**src/rtl/uart_rx_majority.sv**
```systemverilog
// 8N1 UART receiver with a 3-sample majority vote around mid-bit.
// Start-bit glitches are rejected. Framing errors and breaks are reported as one-cycle pulses.
// A good frame produces a one-cycle oRX_VALID strobe, and oRX_DATA holds the byte until the next strobe.
//
// state  | meaning
// -------+-----------------------------------------------------------
// IDLE   | line idle; waiting for a falling edge on the synced input
// START  | start bit; a majority-high vote aborts as a glitch
// DATA   | eight data bits, LSB first, shifted in at mid-bit
// STOP   | stop bit; result is registered at mid-bit, then back to IDLE

module uart_rx_majority #(
    parameter logic [19:0] P_BIT_CLKS = 20'd108
) (
    input  logic       iCLOCK,
    input  logic       inRESET,
    input  logic       iRESET_SYNC,
    input  logic       iUART_RXD,
    output logic       oRX_VALID,
    output logic [7:0] oRX_DATA,
    output logic       oRX_FRAME_ERR,
    output logic       oRX_BREAK,
    output logic       oRX_BUSY
);

    localparam logic [19:0] H       = P_BIT_CLKS >> 1;
    localparam logic [19:0] C_SMP_A = H - 20'd1;
    localparam logic [19:0] C_SMP_B = H;
    localparam logic [19:0] C_MID   = H + 20'd1;
    localparam logic [19:0] C_EOB   = P_BIT_CLKS - 20'd1;

    typedef enum logic [1:0] {
        S_IDLE  = 2'd0,
        S_START = 2'd1,
        S_DATA  = 2'd2,
        S_STOP  = 2'd3
    } state_t;

    state_t      state_q,   state_d;
    logic [19:0] cnt_q,     cnt_d;
    logic [2:0]  bit_idx_q, bit_idx_d;
    logic [7:0]  shift_q,   shift_d;
    logic [7:0]  data_q,    data_d;
    logic        sync1_q,   sync1_d;
    logic        sync2_q,   sync2_d;
    logic        prev_q,    prev_d;
    logic        samp_a_q,  samp_a_d;
    logic        samp_b_q,  samp_b_d;
    logic        valid_q,   valid_d;
    logic        ferr_q,    ferr_d;
    logic        brk_q,     brk_d;

    logic fall_edge;
    logic at_mid;
    logic at_eob;
    logic maj;

    // The third vote comes straight from the synchronizer, so the decision lands at H+1.
    assign fall_edge = ~sync2_q & prev_q;
    assign at_mid    = (cnt_q == C_MID);
    assign at_eob    = (cnt_q == C_EOB);
    assign maj       = (samp_a_q & samp_b_q) | (samp_a_q & sync2_q) | (samp_b_q & sync2_q);

    // Next-state, datapath and strobe generation; a synchronous reset overrides everything.
    always_comb begin
        state_d   = state_q;
        cnt_d     = cnt_q;
        bit_idx_d = bit_idx_q;
        shift_d   = shift_q;
        data_d    = data_q;
        samp_a_d  = samp_a_q;
        samp_b_d  = samp_b_q;
        valid_d   = 1'b0;
        ferr_d    = 1'b0;
        brk_d     = 1'b0;
        sync1_d   = iUART_RXD;
        sync2_d   = sync1_q;
        prev_d    = sync2_q;

        if (state_q != S_IDLE) begin
            cnt_d = at_eob ? 20'd0 : cnt_q + 20'd1;
            if (cnt_q == C_SMP_A) samp_a_d = sync2_q;
            if (cnt_q == C_SMP_B) samp_b_d = sync2_q;
        end

        case (state_q)
            S_IDLE: begin
                cnt_d = 20'd0;
                if (fall_edge) state_d = S_START;
            end
            S_START: begin
                if (at_mid && maj) begin
                    state_d = S_IDLE;
                    cnt_d   = 20'd0;
                end else if (at_eob) begin
                    state_d   = S_DATA;
                    bit_idx_d = 3'd0;
                end
            end
            S_DATA: begin
                if (at_mid) shift_d = {maj, shift_q[7:1]};
                if (at_eob) begin
                    if (bit_idx_q == 3'd7) state_d = S_STOP;
                    else                   bit_idx_d = bit_idx_q + 3'd1;
                end
            end
            S_STOP: begin
                // Leaving at mid stop bit leaves half a bit of slack for the next start edge.
                if (at_mid) begin
                    state_d   = S_IDLE;
                    cnt_d     = 20'd0;
                    bit_idx_d = 3'd0;
                    if (maj) begin
                        valid_d = 1'b1;
                        data_d  = shift_q;
                    end else begin
                        ferr_d = 1'b1;
                        brk_d  = (shift_q == 8'h00);
                    end
                end
            end
            default: state_d = S_IDLE;
        endcase

        if (iRESET_SYNC) begin
            state_d   = S_IDLE;
            cnt_d     = 20'd0;
            bit_idx_d = 3'd0;
            shift_d   = 8'h00;
            data_d    = 8'h00;
            samp_a_d  = 1'b1;
            samp_b_d  = 1'b1;
            valid_d   = 1'b0;
            ferr_d    = 1'b0;
            brk_d     = 1'b0;
            sync1_d   = 1'b1;
            sync2_d   = 1'b1;
            prev_d    = 1'b1;
        end
    end

    // State and datapath registers with asynchronous active-low reset.
    always_ff @(posedge iCLOCK or negedge inRESET) begin
        if (!inRESET) begin
            state_q   <= S_IDLE;
            cnt_q     <= 20'd0;
            bit_idx_q <= 3'd0;
            shift_q   <= 8'h00;
            data_q    <= 8'h00;
            samp_a_q  <= 1'b1;
            samp_b_q  <= 1'b1;
            valid_q   <= 1'b0;
            ferr_q    <= 1'b0;
            brk_q     <= 1'b0;
            sync1_q   <= 1'b1;
            sync2_q   <= 1'b1;
            prev_q    <= 1'b1;
        end else begin
            state_q   <= state_d;
            cnt_q     <= cnt_d;
            bit_idx_q <= bit_idx_d;
            shift_q   <= shift_d;
            data_q    <= data_d;
            samp_a_q  <= samp_a_d;
            samp_b_q  <= samp_b_d;
            valid_q   <= valid_d;
            ferr_q    <= ferr_d;
            brk_q     <= brk_d;
            sync1_q   <= sync1_d;
            sync2_q   <= sync2_d;
            prev_q    <= prev_d;
        end
    end

    assign oRX_VALID     = valid_q;
    assign oRX_DATA      = data_q;
    assign oRX_FRAME_ERR = ferr_q;
    assign oRX_BREAK     = brk_q;
    assign oRX_BUSY      = (state_q != S_IDLE);

endmodule

```
**config.mk**
```make
export PLATFORM = asap7
export DESIGN_NAME = uart_rx_majority
export DESIGN_NICKNAME = d
export VERILOG_FILES = /design/src/rtl/uart_rx_majority.sv
export SDC_FILE = /design/constraint.sdc
export NUM_CORES = 1
export LEC_CHECK = 0
export BUFFER_PORTS_ARGS = -buffer_cell BUFx3_ASAP7_75t_R
export CAP_MARGIN = 20
export CORE_ASPECT_RATIO = 2
export CORE_MARGIN = 1
export CORE_UTILIZATION = 51
export CORNER = WC
export DETAILED_ROUTE_END_ITERATION = 8
export PLACE_DENSITY = 0.77
export SYNTH_ARGS = -nofsm -noshare
export SYNTH_HDL_FRONTEND = slang
export SYNTH_SLANG_ARGS = --single-unit
```
**constraint.sdc**
```tcl
# times in ps, capacitances in fF
create_clock -name iCLOCK -period 735 [get_ports iCLOCK]
set_input_delay 73.5 -clock iCLOCK [delete_from_list [all_inputs] [get_ports iCLOCK]]
set_output_delay 73.5 -clock iCLOCK [all_outputs]
set_load 1 [all_outputs]
```
==> results of run 1 <==
cell usage after synthesis:
library cell,number
BUFx6f,3
NOR2x1,7
DFFASRHQNx1,49
NOR3x1,1
INVx1,29
AOI21x1,3
AO21x1,11
AND2x2,10
OR2x4,1
OR4x2,1
AND5x1,1
OA211x2,9
TIEHIx1,1
OAI22x1,9
OA21x2,4
OAI21x1,5
OR5x2,1
BUFx2,12
AND2x4,1
XNOR2x2,1
NAND2x1,28
AND4x1,12
NAND3x1,1
OR4x1,6
AO31x2,2
AND3x1,23
XOR2x2,4
BUFx3,2
OR3x1,14
OR2x2,7
AO32x1,1
kinds of logic (layout without fill, tap and decap cells):
logic type / count (synthesis) / in the layout
compound gates: 44 / 44
xor+xnor: 5 / 5
buf+inv: 46 / 53
flops: 49 / 49
other cells: 1 / 49
simple gates: 114 / 114
report_power, final:
group	leakage [nW]	internal (mW)	switching (mW)
clock network	15.4	0.0154	0.0208
registers	94.7	0.0395	0.00480
logic	329	0.0100	0.0161
total	439	0.0650	0.0417
state kept, by name, summed over array words and instances, names as in the netlist:
signal	flops
bit_idx_q	3
cnt_q	20
oRX_BREAK	1
oRX_DATA	8
oRX_FRAME_ERR	1
oRX_VALID	1
prev_q	1
samp_a_q	1
samp_b_q	1
shift_q	8
state_q	2
sync1_q	1
sync2_q	1
layer usage:
metal  global-route usage  vias to the layer above  part of all wire
M2                 0.1253                     1387              0.32
M5                0.02647                        0             0.026
M4                0.01641                       13             0.050
M3                 0.1738                       85              0.60
M1                      -                      937                 -
M6                      0                        0                 0
M7                      0                        -                 0
area by class of cell:
cell class              instances  area [µm²]
clock inverters                 2      0.3937
repair buffers                 16       1.385
well taps                      88       2.566
flip-flops and latches         49       18.57
fillers                       400       28.18
tie cells                      49       2.143
inverters                      29       1.268
clock buffers                   6      0.7144
multi-input cells             163       16.62
stage by stage:
stage	std cells	setup slack [ps]	cell area, µm²
4_1_cts	402	157.1	43.67
6_report	402	153.6	43.67
3_3_place_gp	394	165.2	42.56
3_5_place_dp	394	162.8	42.56
5_1_grt	402	140.5	43.67
2_1_floorplan	307	191.9	40.10
worst paths after layout:
check,slack (ps),start,depth (start not counted),to
max in group asynchronous,590,inRESET,2,cnt_q[2]
hold reg to reg,71,sync1_q,1,sync2_q
min in group iCLOCK,14,iUART_RXD,2,sync1_q
setup / recovery,154,state_q[0],6,cnt_q[19]
hold / removal,3,inRESET,1,cnt_q[14]
setup reg to reg,154,state_q[0],6,cnt_q[19]
worst register-to-register path: stages (launching register included):
cell and delay, ps:
DFFASRHQNx1 149, AND2x2 67, OR5x2 108, OR3x1 84, OR4x1 70, XOR2x2 53, AND2x4 26
==> metrics.txt, run 1 <==
# TYPE chip_impl_metric gauge
chip_impl_metric{name="post_synth_and_or_nand_nor_area_fraction",unit=""} 0.2782
chip_impl_info{name="nature_of_the_critical_path_startpoint",value="flip-flop"} 1
chip_impl_info{name="cp_slowest_cell",value="DFFASRHQNx1"} 1
chip_impl_metric{name="post_cts.repair.setup_buffers",unit=""} 0
chip_impl_metric{name="finalHoldViolations",unit=""} 0
chip_impl_metric{name="utilization",unit=""} 0.6078
chip_impl_metric{name="synth_largest_type_area_fraction",unit=""} 0.4889
chip_impl_metric{name="cp.arrival",unit="ps"} 640
chip_impl_metric{name="max-slew-margin-rel",unit=""} 0.3652
chip_impl_metric{name="synth_xor_area_frac",unit=""} 0.02111
chip_impl_metric{name="die_h",unit="µm"} 14.21
chip_impl_metric{name="worst_setup_hold_path_clk_slew",unit="ps"} 45
chip_impl_metric{name="placeableCoreArea",unit="µm²"} 71.85
chip_impl_metric{name="antennaDiodeCount",unit=""} 0
chip_impl_metric{name="ffs_latches_synth",unit=""} 49
chip_impl_info{name="timing.hold.worst.class",value="in2async"} 1
chip_impl_metric{name="p_per_area",unit="nW/µm²"} 2453
chip_impl_metric{name="yosysWarningCount",unit=""} 1
chip_impl_metric{name="cpPeakStageDelay",unit="ps"} 149
chip_impl_metric{name="synth.avg_cell_area",unit="µm²"} 0.1467
chip_impl_info{name="cts_tree",value="built"} 1
chip_impl_info{name="cp_cell_sequence",value="AND2x2 -> OR5x2 -> OR3x1 -> OR4x1 -> XOR2x2 -> AND2x4"} 1
chip_impl_metric{name="whs",unit="ps"} 2.577
chip_impl_metric{name="largest_net_degree_at_the_start_of_global_routing",unit=""} 36
chip_impl_metric{name="route.vias.total",unit=""} 2422
chip_impl_metric{name="compound_gate_fraction_of_synth_area",unit=""} 0.1381
chip_impl_metric{name="setup_viol",unit=""} 0
chip_impl_metric{name="drv.max_cap_violation_count",unit=""} 0
chip_impl_metric{name="firstDrtPassIters",unit=""} 3
chip_impl_metric{name="m3RoutedLength",unit="µm"} 362
chip_impl_metric{name="worst-path-max-fanout",unit=""} 10
chip_impl_metric{name="critPathBufInv",unit=""} 0
chip_impl_metric{name="die_w",unit="µm"} 8.103
chip_impl_metric{name="tightestPinTransition",unit="ps"} 203.1
chip_impl_metric{name="critPathRequiredTime",unit="ps"} 794
chip_impl_metric{name="max_clock_freq",unit="MHz"} 1720
chip_impl_metric{name="setup-tns-final",unit="ps"} 0
chip_impl_metric{name="seq_area_frac_synth",unit=""} 0.4889
chip_impl_metric{name="ctsHtreeMaxLevel",unit=""} 2
chip_impl_metric{name="cts.path.max_buffers",unit=""} 2
chip_impl_metric{name="cts.sink_count",unit=""} 49
chip_impl_info{name="main_combinational_cell_family_by_area_after_synthesis",value="simple AND/OR/NAND/NOR gates"} 1
chip_impl_info{name="worst_setup_path_end_kind",value="flip-flop"} 1
chip_impl_metric{name="floorplan.initialDensity",unit=""} 0.5288
chip_impl_info{name="cts.root.buffer_cell",value="BUFx4"} 1
chip_impl_metric{name="wl_m4",unit="µm"} 30
chip_impl_metric{name="std_cell_rows",unit=""} 44
chip_impl_metric{name="final.period_utilization",unit=""} 0.7911
chip_impl_metric{name="grt_use_total",unit=""} 0.07108
chip_impl_info{name="synth_top_area_cell",value="DFFASRHQNx1"} 1
chip_impl_metric{name="clkLatencyLatePin",unit="ps"} 86
chip_impl_metric{name="drc",unit=""} 0
chip_impl_metric{name="cts_resized",unit=""} 0
chip_impl_metric{name="final-max-slew-violation-count",unit=""} 0
chip_impl_metric{name="dp_hpwl",unit="µm"} 473.8
chip_impl_metric{name="peakVddDrop",unit="V"} 0.0008968
chip_impl_metric{name="finalCriticalPeriod",unit="ps"} 581.4
chip_impl_info{name="rsz0062_at_grt",value="no"} 1
chip_impl_info{name="outcome",value="completed"} 1
chip_impl_metric{name="post-layout-total-power",unit="µW"} 107.1
chip_impl_info{name="netlist_top_cells_area",value="DFFASRHQNx1 49%, NAND2x1 6.4%, AND3x1 5.3%"} 1
chip_impl_metric{name="finalClockSkew",unit="ps"} 6.518
chip_impl_metric{name="route.antenna.remaining_nets",unit=""} 0
chip_impl_metric{name="wl_m2",unit="µm"} 195
chip_impl_info{name="crit_type",value="reg2reg"} 1
chip_impl_metric{name="netlist_area",unit="µm²"} 38.00
chip_impl_metric{name="via_per_inst",unit=""} 6.025
chip_impl_metric{name="design.die.area",unit="µm²"} 115.1
chip_impl_metric{name="p_leak",unit="nW"} 439.1
chip_impl_metric{name="globalRoute.totalOverflow",unit=""} 0
chip_impl_metric{name="wl_per_cell",unit="µm"} 1.502
chip_impl_metric{name="cts_made_buffers",unit=""} 5
chip_impl_metric{name="area_growth",unit="%"} 14.93
chip_impl_info{name="most-common-layout-cells",value="49 x DFFASRHQNx1, 49 x TIEHIx1, 29 x INVx1, 28 x NAND2x1, 23 x AND3x1"} 1
chip_impl_metric{name="number_of_port_buffers",unit=""} 15
chip_impl_metric{name="first_global_vias",unit=""} 2365
chip_impl_metric{name="fin_nets",unit=""} 317
chip_impl_metric{name="syn-instance-count",unit=""} 259
chip_impl_metric{name="totalWireLength",unit="µm"} 604
chip_impl_metric{name="cts.hold.buffers_added",unit=""} 0
chip_impl_metric{name="synth-adder-area-share",unit=""} 0
chip_impl_metric{name="synth.distinct_cells",unit=""} 31
chip_impl_metric{name="gp_congestion",unit=""} 0.4973
chip_impl_info{name="delay_heaviest_family_cp",value="simple AND/OR/NAND/NOR gates"} 1
chip_impl_metric{name="drt-initial-drc-count",unit=""} 23
chip_impl_metric{name="layout-drive-gt1-share",unit=""} 0.2070
chip_impl_metric{name="grt_first_pass_wirelength",unit="mm"} 1.043
chip_impl_metric{name="io_pins",unit=""} 16
(Power assumes the default switching activity.)
==> inputs of run 2 (changes only) <==
Clock period 735 ps to 550 ps, I/O delays scaled along.
==> run 2 against run 1 <==
  * The flow now finishes with violations (hold timing)
  * Largest power group unchanged
  * Utilization is 1.8 points higher
  * First-iteration DRC count rose by 100%
  * Register-to-register slack got worse by 110 ps
  * Sequential cell count is the same
  * Via count grew 3.7%
  * Highest routed layer unchanged
  * Clock-buffer cell count fell by 1
  * Critical path depth up 1
  * Sequential power grew 23%
  * Sequential share of layout area is 1.2 points lower
  * Clock power rose by 29%
  * Largest cell class unchanged
  * Die area did not move
  * Fmax rose by 14%
==> metrics.txt, run 2 (synthesis results as in run 1) <==
# TYPE chip_impl_metric gauge
chip_impl_metric{name="std_cell_rows",unit=""} 44
chip_impl_metric{name="finalClockSkew",unit="ps"} 6.907
chip_impl_metric{name="die_h",unit="µm"} 14.21
chip_impl_metric{name="max-slew-margin-rel",unit=""} 0.2588
chip_impl_metric{name="wl_per_cell",unit="µm"} 1.552
chip_impl_metric{name="dp_hpwl",unit="µm"} 511.5
chip_impl_info{name="nature_of_the_critical_path_startpoint",value="flip-flop"} 1
chip_impl_metric{name="fin_nets",unit=""} 332
chip_impl_metric{name="drt-initial-drc-count",unit=""} 47
chip_impl_metric{name="area_growth",unit="%"} 18.27
chip_impl_metric{name="drc",unit=""} 0
chip_impl_metric{name="cp.arrival",unit="ps"} 591
chip_impl_metric{name="cpPeakStageDelay",unit="ps"} 103
chip_impl_metric{name="timing.reg2reg.worst_path_depth",unit=""} 7
chip_impl_metric{name="max_clock_freq",unit="MHz"} 1967
chip_impl_metric{name="cts_made_buffers",unit=""} 5
chip_impl_metric{name="post_dp_cell_area",unit="µm²"} 43.51
chip_impl_metric{name="grt_use_total",unit=""} 0.07471
chip_impl_metric{name="clkLatencyLatePin",unit="ps"} 87
chip_impl_metric{name="globalRoute.totalOverflow",unit=""} 0
chip_impl_metric{name="number_of_port_buffers",unit=""} 15
chip_impl_metric{name="final-max-slew-violation-count",unit=""} 0
chip_impl_metric{name="placeableCoreArea",unit="µm²"} 71.85
chip_impl_metric{name="worst-path-max-fanout",unit=""} 18
chip_impl_info{name="cp_cell_sequence",value="BUFx2 -> NOR3x1 -> AND4x1 -> AND2x2 -> AO21x1 -> AOI21x1 -> OA211x2"} 1
chip_impl_info{name="cp_slowest_cell",value="DFFASRHQNx1"} 1
chip_impl_metric{name="first_global_vias",unit=""} 2437
chip_impl_info{name="rsz0062_at_grt",value="no"} 1
chip_impl_metric{name="firstDrtPassIters",unit=""} 2
chip_impl_info{name="outcome",value="finished, violations left"} 1
chip_impl_metric{name="regToRegSetupSlack",unit="ps"} 42
chip_impl_metric{name="whs",unit="ps"} -5.453
chip_impl_metric{name="finalCriticalPeriod",unit="ps"} 508.4
chip_impl_metric{name="tightestPinTransition",unit="ps"} 237.2
chip_impl_metric{name="route.antenna.remaining_nets",unit=""} 0
chip_impl_metric{name="total_area_of_multi_input_combinational_cells",unit="µm²"} 16.62
chip_impl_metric{name="regArea",unit="µm²"} 18.57
chip_impl_info{name="cts_tree",value="built"} 1
chip_impl_metric{name="design.die.area",unit="µm²"} 115.1
chip_impl_metric{name="gp_congestion",unit=""} 0.5092
chip_impl_info{name="delay_heaviest_family_cp",value="compound AO/OA/AOI/OAI gates"} 1
chip_impl_metric{name="p_leak",unit="nW"} 459.1
chip_impl_metric{name="totalWireLength",unit="µm"} 647
chip_impl_metric{name="peakVddDrop",unit="V"} 0.001147
chip_impl_metric{name="io_pins",unit=""} 16
chip_impl_metric{name="ctsHtreeMaxLevel",unit=""} 2
chip_impl_info{name="most-common-layout-cells",value="49 x DFFASRHQNx1, 49 x TIEHIx1, 29 x INVx1, 28 x NAND2x1, 23 x AND3x1"} 1
chip_impl_info{name="timing.hold.worst.class",value="in2async"} 1
chip_impl_metric{name="fillers",unit=""} 416
chip_impl_metric{name="largest_register_ff_count",unit=""} 20
chip_impl_info{name="worst_setup_path_end_kind",value="flip-flop"} 1
chip_impl_metric{name="finalHoldViolations",unit=""} 4
chip_impl_info{name="regMostFlops",value="cnt_q"} 1
chip_impl_metric{name="cts.sink_count",unit=""} 49
chip_impl_metric{name="largest_net_degree_at_the_start_of_global_routing",unit=""} 50
chip_impl_metric{name="p_per_area",unit="nW/µm²"} 3203
chip_impl_info{name="cts.root.buffer_cell",value="BUFx4"} 1
chip_impl_info{name="violations",value="hold timing"} 1
chip_impl_metric{name="layout-drive-gt1-share",unit=""} 0.2432
chip_impl_metric{name="worst_setup_hold_path_clk_slew",unit="ps"} 48
chip_impl_metric{name="floorplan.initialDensity",unit=""} 0.5288
chip_impl_metric{name="grt_first_pass_wirelength",unit="mm"} 1.094
chip_impl_metric{name="setup-tns-final",unit="ps"} 0
chip_impl_metric{name="cts.path.max_buffers",unit=""} 2
chip_impl_metric{name="final.period_utilization",unit=""} 0.9244
chip_impl_info{name="reg2reg_to",value="cnt_q[16]"} 1
chip_impl_metric{name="antennaDiodeCount",unit=""} 0
chip_impl_metric{name="stdcell_area",unit="µm²"} 44.94
chip_impl_metric{name="setup_viol",unit=""} 0
chip_impl_metric{name="critPathBufInv",unit=""} 1
chip_impl_metric{name="route.vias.total",unit=""} 2511
chip_impl_metric{name="drv.max_cap_violation_count",unit=""} 0
chip_impl_info{name="worst_reg2reg_path_startpoint",value="cnt_q[0]"} 1
chip_impl_info{name="crit_type",value="reg2reg"} 1
chip_impl_metric{name="critPathRequiredTime",unit="ps"} 632
chip_impl_metric{name="die_w",unit="µm"} 8.103
chip_impl_metric{name="via_per_inst",unit=""} 6.022
-- run 2: worst max-delay path by stage --
stage | start | to | slack (ps) | depth (start not counted)
2_1_floorplan | cnt_q[1] | cnt_q[19] | 7 | 7
3_3_place_gp | cnt_q[3] | cnt_q[19] | 61 | 6
3_5_place_dp | cnt_q[0] | cnt_q[16] | 51 | 7
4_1_cts | cnt_q[0] | cnt_q[16] | 47 | 7
5_1_grt | cnt_q[0] | cnt_q[16] | 26 | 7
6_report | cnt_q[0] | cnt_q[16] | 42 | 7
-- run 2: layout make-up --
cell class,instances,area share
flip-flops and latches,49,0.4134
multi-input cells,163,0.3699
well taps,88,0.05711
repair buffers,31,0.05516
tie cells,49,0.04770
inverters,29,0.02823
clock inverters,3,0.01720
clock buffers,5,0.01136
-- run 2: through the flow --
stage / utilization / hold slack (ps) / power [mW] / cells / setup WS, ps
global route: 0.6254 / 1.139 / 0.1495 / 417 / 25.51
global placement: 0.6055 / 70.09 / 0.09803 / 407 / 60.56
detailed placement: 0.6055 / 70.48 / 0.09826 / 407 / 50.87
floorplan: - / 12.16 / 0.09266 / 307 / 6.882
CTS: 0.6244 / 0.3977 / 0.1441 / 416 / 46.85
finish: 0.6254 / -5.453 / 0.1439 / 417 / 41.57
-- run 2: what timing repair did --
item | 4_1_cts | 5_1_grt
hold buffers | 1 | 1
endpoints found under the hold margin | 1 | 1
setup buffers | 0 | 0
resized for setup | 0 | 0
-- run 2: power by group --
group | internal (mW) | leakage (nW) | switching, mW | total (mW)
Combinational | 0.0151 | 350 | 0.0269 | 0.0423
Clock | 0.0165 | 14.3 | 0.0303 | 0.0468
Sequential | 0.0527 | 94.7 | 0.00196 | 0.0548
Total | 0.0843 | 459 | 0.0591 | 0.144
-- run 2: layer usage --
| layer | GRT usage | routed length (µm) |
|---|---|---|
| M2 | 0.1270 | 195 |
| M3 | 0.1922 | 410 |
| M4 | 0.01462 | 27 |
| M5 | 0.02274 | 13 |
| M6 | 0 | 0 |
| M7 | 0 | 0 |
==> inputs of run 3 (changes only) <==
Settings changed: GPL_TIMING_DRIVEN set to 0, PLACE_DENSITY 0.77 to 0.82.
==> run 3 against run 2 <==
  * The flow now finishes without violations
  * Critical path depth is 1 higher
  * Clock skew fell by 0.17 ps
  * Power increased by 2.2%
  * First-iteration DRC count decreased by 17%
  * Sequential share of layout area fell by 0.63 points
  * Design area rose by 1.6%
  * Final cell count increased by 1.9%
  * Critical endpoint is now cnt_q[19]
  * Largest cell class unchanged
==> metrics.txt, run 3 (synthesis results as in run 1) <==
# TYPE chip_impl_metric gauge
chip_impl_info{name="outcome",value="completed"} 1
chip_impl_metric{name="drc",unit=""} 0
chip_impl_metric{name="firstDrtPassIters",unit=""} 3
chip_impl_metric{name="first_global_vias",unit=""} 2437
chip_impl_metric{name="p_leak",unit="nW"} 489.8
chip_impl_metric{name="stdcell_area",unit="µm²"} 45.64
chip_impl_metric{name="cpPeakStageDelay",unit="ps"} 103
chip_impl_metric{name="fin_nets",unit=""} 340
chip_impl_metric{name="route.vias.total",unit=""} 2502
chip_impl_metric{name="clkLatencyLatePin",unit="ps"} 87
chip_impl_metric{name="m4_track_demand_over_resource_in_global_routing",unit=""} 0.01890
chip_impl_metric{name="die_h",unit="µm"} 14.21
chip_impl_metric{name="post-layout-total-power",unit="µW"} 147.1
chip_impl_info{name="worst_setup_path_end_kind",value="flip-flop"} 1
chip_impl_info{name="nature_of_the_critical_path_startpoint",value="flip-flop"} 1
chip_impl_metric{name="antennaDiodeCount",unit=""} 0
chip_impl_metric{name="largest_register_ff_count",unit=""} 20
chip_impl_metric{name="layout-drive-gt1-share",unit=""} 0.2611
chip_impl_metric{name="ctsHtreeMaxLevel",unit=""} 2
chip_impl_info{name="globalRoute.busiestLayer",value="M3"} 1
chip_impl_metric{name="design.die.area",unit="µm²"} 115.1
chip_impl_metric{name="route.antenna.remaining_nets",unit=""} 0
chip_impl_metric{name="dpl_worst_slack",unit="ps"} -16.79
chip_impl_metric{name="number_of_cells_in_the_design_after_placement",unit=""} 409
chip_impl_metric{name="die_w",unit="µm"} 8.103
chip_impl_metric{name="grt_first_pass_wirelength",unit="mm"} 1.088
chip_impl_metric{name="floorplan.initialDensity",unit=""} 0.5288
chip_impl_metric{name="cts_made_buffers",unit=""} 5
chip_impl_metric{name="drt-initial-drc-count",unit=""} 39
chip_impl_metric{name="fin_ws",unit="ps"} 4.390
chip_impl_metric{name="placeableCoreArea",unit="µm²"} 71.85
chip_impl_metric{name="regArea",unit="µm²"} 18.57
chip_impl_metric{name="groute.layer.m2.usage",unit=""} 0.1208
chip_impl_info{name="cp_cell_sequence",value="BUFx6f -> OR4x1 -> OR5x2 -> OR3x1 -> BUFx6f -> OR4x1 -> XOR2x2 -> AND2x4"} 1
chip_impl_metric{name="globalRoute.totalOverflow",unit=""} 0
chip_impl_metric{name="finalCriticalPeriod",unit="ps"} 545.6
chip_impl_metric{name="m3_layer_usage_reported_by_global_route",unit=""} 0.1900
chip_impl_metric{name="critPathRequiredTime",unit="ps"} 609
chip_impl_metric{name="max-slew-margin-rel",unit=""} 0.2745
chip_impl_metric{name="worst-path-max-fanout",unit=""} 8
chip_impl_metric{name="worst_setup_hold_path_clk_slew",unit="ps"} 46
chip_impl_metric{name="std_cell_rows",unit=""} 44
chip_impl_metric{name="setup_viol",unit=""} 0
chip_impl_metric{name="cts.sink_count",unit=""} 49
chip_impl_metric{name="final-max-slew-violation-count",unit=""} 0
chip_impl_info{name="crit_type",value="reg2reg"} 1
chip_impl_info{name="cts.root.buffer_cell",value="BUFx4"} 1
chip_impl_info{name="timing.hold.worst.class",value="in2async"} 1
chip_impl_metric{name="fillers",unit=""} 396
chip_impl_info{name="rsz0062_at_grt",value="yes"} 1
chip_impl_metric{name="cp.arrival",unit="ps"} 605
chip_impl_info{name="cts_tree",value="built"} 1
chip_impl_info{name="most-common-layout-cells",value="49 x DFFASRHQNx1, 49 x TIEHIx1, 29 x INVx1, 28 x NAND2x1, 23 x AND3x1"} 1
chip_impl_metric{name="peakVddDrop",unit="V"} 0.001127
chip_impl_metric{name="dp_hpwl",unit="µm"} 487.4
chip_impl_metric{name="max_clock_freq",unit="MHz"} 1833
chip_impl_metric{name="finalClockSkew",unit="ps"} 6.739
chip_impl_metric{name="drv.max_cap_violation_count",unit=""} 0
chip_impl_metric{name="area_growth",unit="%"} 20.11
chip_impl_metric{name="io_pins",unit=""} 16
chip_impl_metric{name="finalHoldViolations",unit=""} 0
chip_impl_metric{name="post_dp_cell_area",unit="µm²"} 43.89
chip_impl_metric{name="number_of_port_buffers",unit=""} 14
chip_impl_metric{name="whs",unit="ps"} 1.587
chip_impl_metric{name="utilization",unit=""} 0.6351
chip_impl_metric{name="wl_per_cell",unit="µm"} 1.529
chip_impl_metric{name="via_per_inst",unit=""} 5.887
chip_impl_metric{name="gp_congestion",unit=""} 0.4917
chip_impl_metric{name="layout.cells.non_filler",unit=""} 425
chip_impl_metric{name="tightestPinTransition",unit="ps"} 232.2
chip_impl_info{name="regMostFlops",value="cnt_q"} 1
chip_impl_metric{name="p_per_area",unit="nW/µm²"} 3222
chip_impl_metric{name="cts.path.max_buffers",unit=""} 2
chip_impl_metric{name="setup-tns-final",unit="ps"} 0
chip_impl_info{name="cp_slowest_cell",value="DFFASRHQNx1"} 1
chip_impl_metric{name="final.period_utilization",unit=""} 0.9920
chip_impl_metric{name="total_area_of_multi_input_combinational_cells",unit="µm²"} 16.62
chip_impl_metric{name="largest_net_degree_at_the_start_of_global_routing",unit=""} 50
chip_impl_metric{name="grt_use_total",unit=""} 0.07491
chip_impl_metric{name="totalWireLength",unit="µm"} 650
==> run 3: changes by cell type in the layout (fill, tap and decap cells not counted), sizes merged <==
cell,previous run,this run
CKINVDC,2,1
INV,30,31
BUF,36,44
==> run 3: worst paths after layout <==
path	start	to	slack (ps)	depth (start not counted)
setup / recovery	cnt_q[0]	cnt_q[19]	4	8
max in group asynchronous	inRESET	samp_b_q	439	1
min in group iCLOCK	iRESET_SYNC	samp_b_q	11	2
hold / removal	inRESET	shift_q[2]	2	1
hold reg to reg	sync1_q	sync2_q	71	1
setup reg to reg	cnt_q[0]	cnt_q[19]	4	8
==> run 3: area by class of cell <==
| cell class | count | area share |
|---|---|---|
| sequential | 49 | 0.4070 |
| inverter | 29 | 0.02780 |
| clock buffer | 5 | 0.01118 |
| buffer | 17 | 0.03546 |
| tap | 88 | 0.05623 |
| timing repair buffer | 22 | 0.03962 |
| tie | 49 | 0.04696 |
| multi-input combinational | 163 | 0.3642 |
| clock inverter | 3 | 0.01150 |
==> run 3: critical path, delay by kind of cell (launching register included) <==
family                    cells  cell delay (ps)
and+or+nand+nor               5              290
DFF                           1              103
xor gates and xnor gates      1               54
buffers and inverters         2               69
==> run 3: power by group <==
group / leakage [nW] / internal [mW] / switching, mW
logic: 382 / 0.0188 / 0.0278
registers: 94.7 / 0.0527 / 0.00197
clock network: 13.4 / 0.0159 / 0.0293
total: 490 / 0.0874 / 0.0591
==> run 3: timing repair <==
item,in CTS,in global routing
setup buffers,4,3
setup endpoints to repair,3,8
hold endpoints to repair,1,0
pin swaps,1,0
resized for setup,0,3
hold buffers,1,0
==> run 3: per-layer routing <==
layer | part of all wire | up-vias | wire length [µm]
M7 | 0 | - | 0
M6 | 0 | 0 | 0
M5 | 0.026 | 0 | 17
M4 | 0.049 | 16 | 32
M3 | 0.62 | 92 | 406
M2 | 0.30 | 1411 | 194
M1 | - | 983 | -
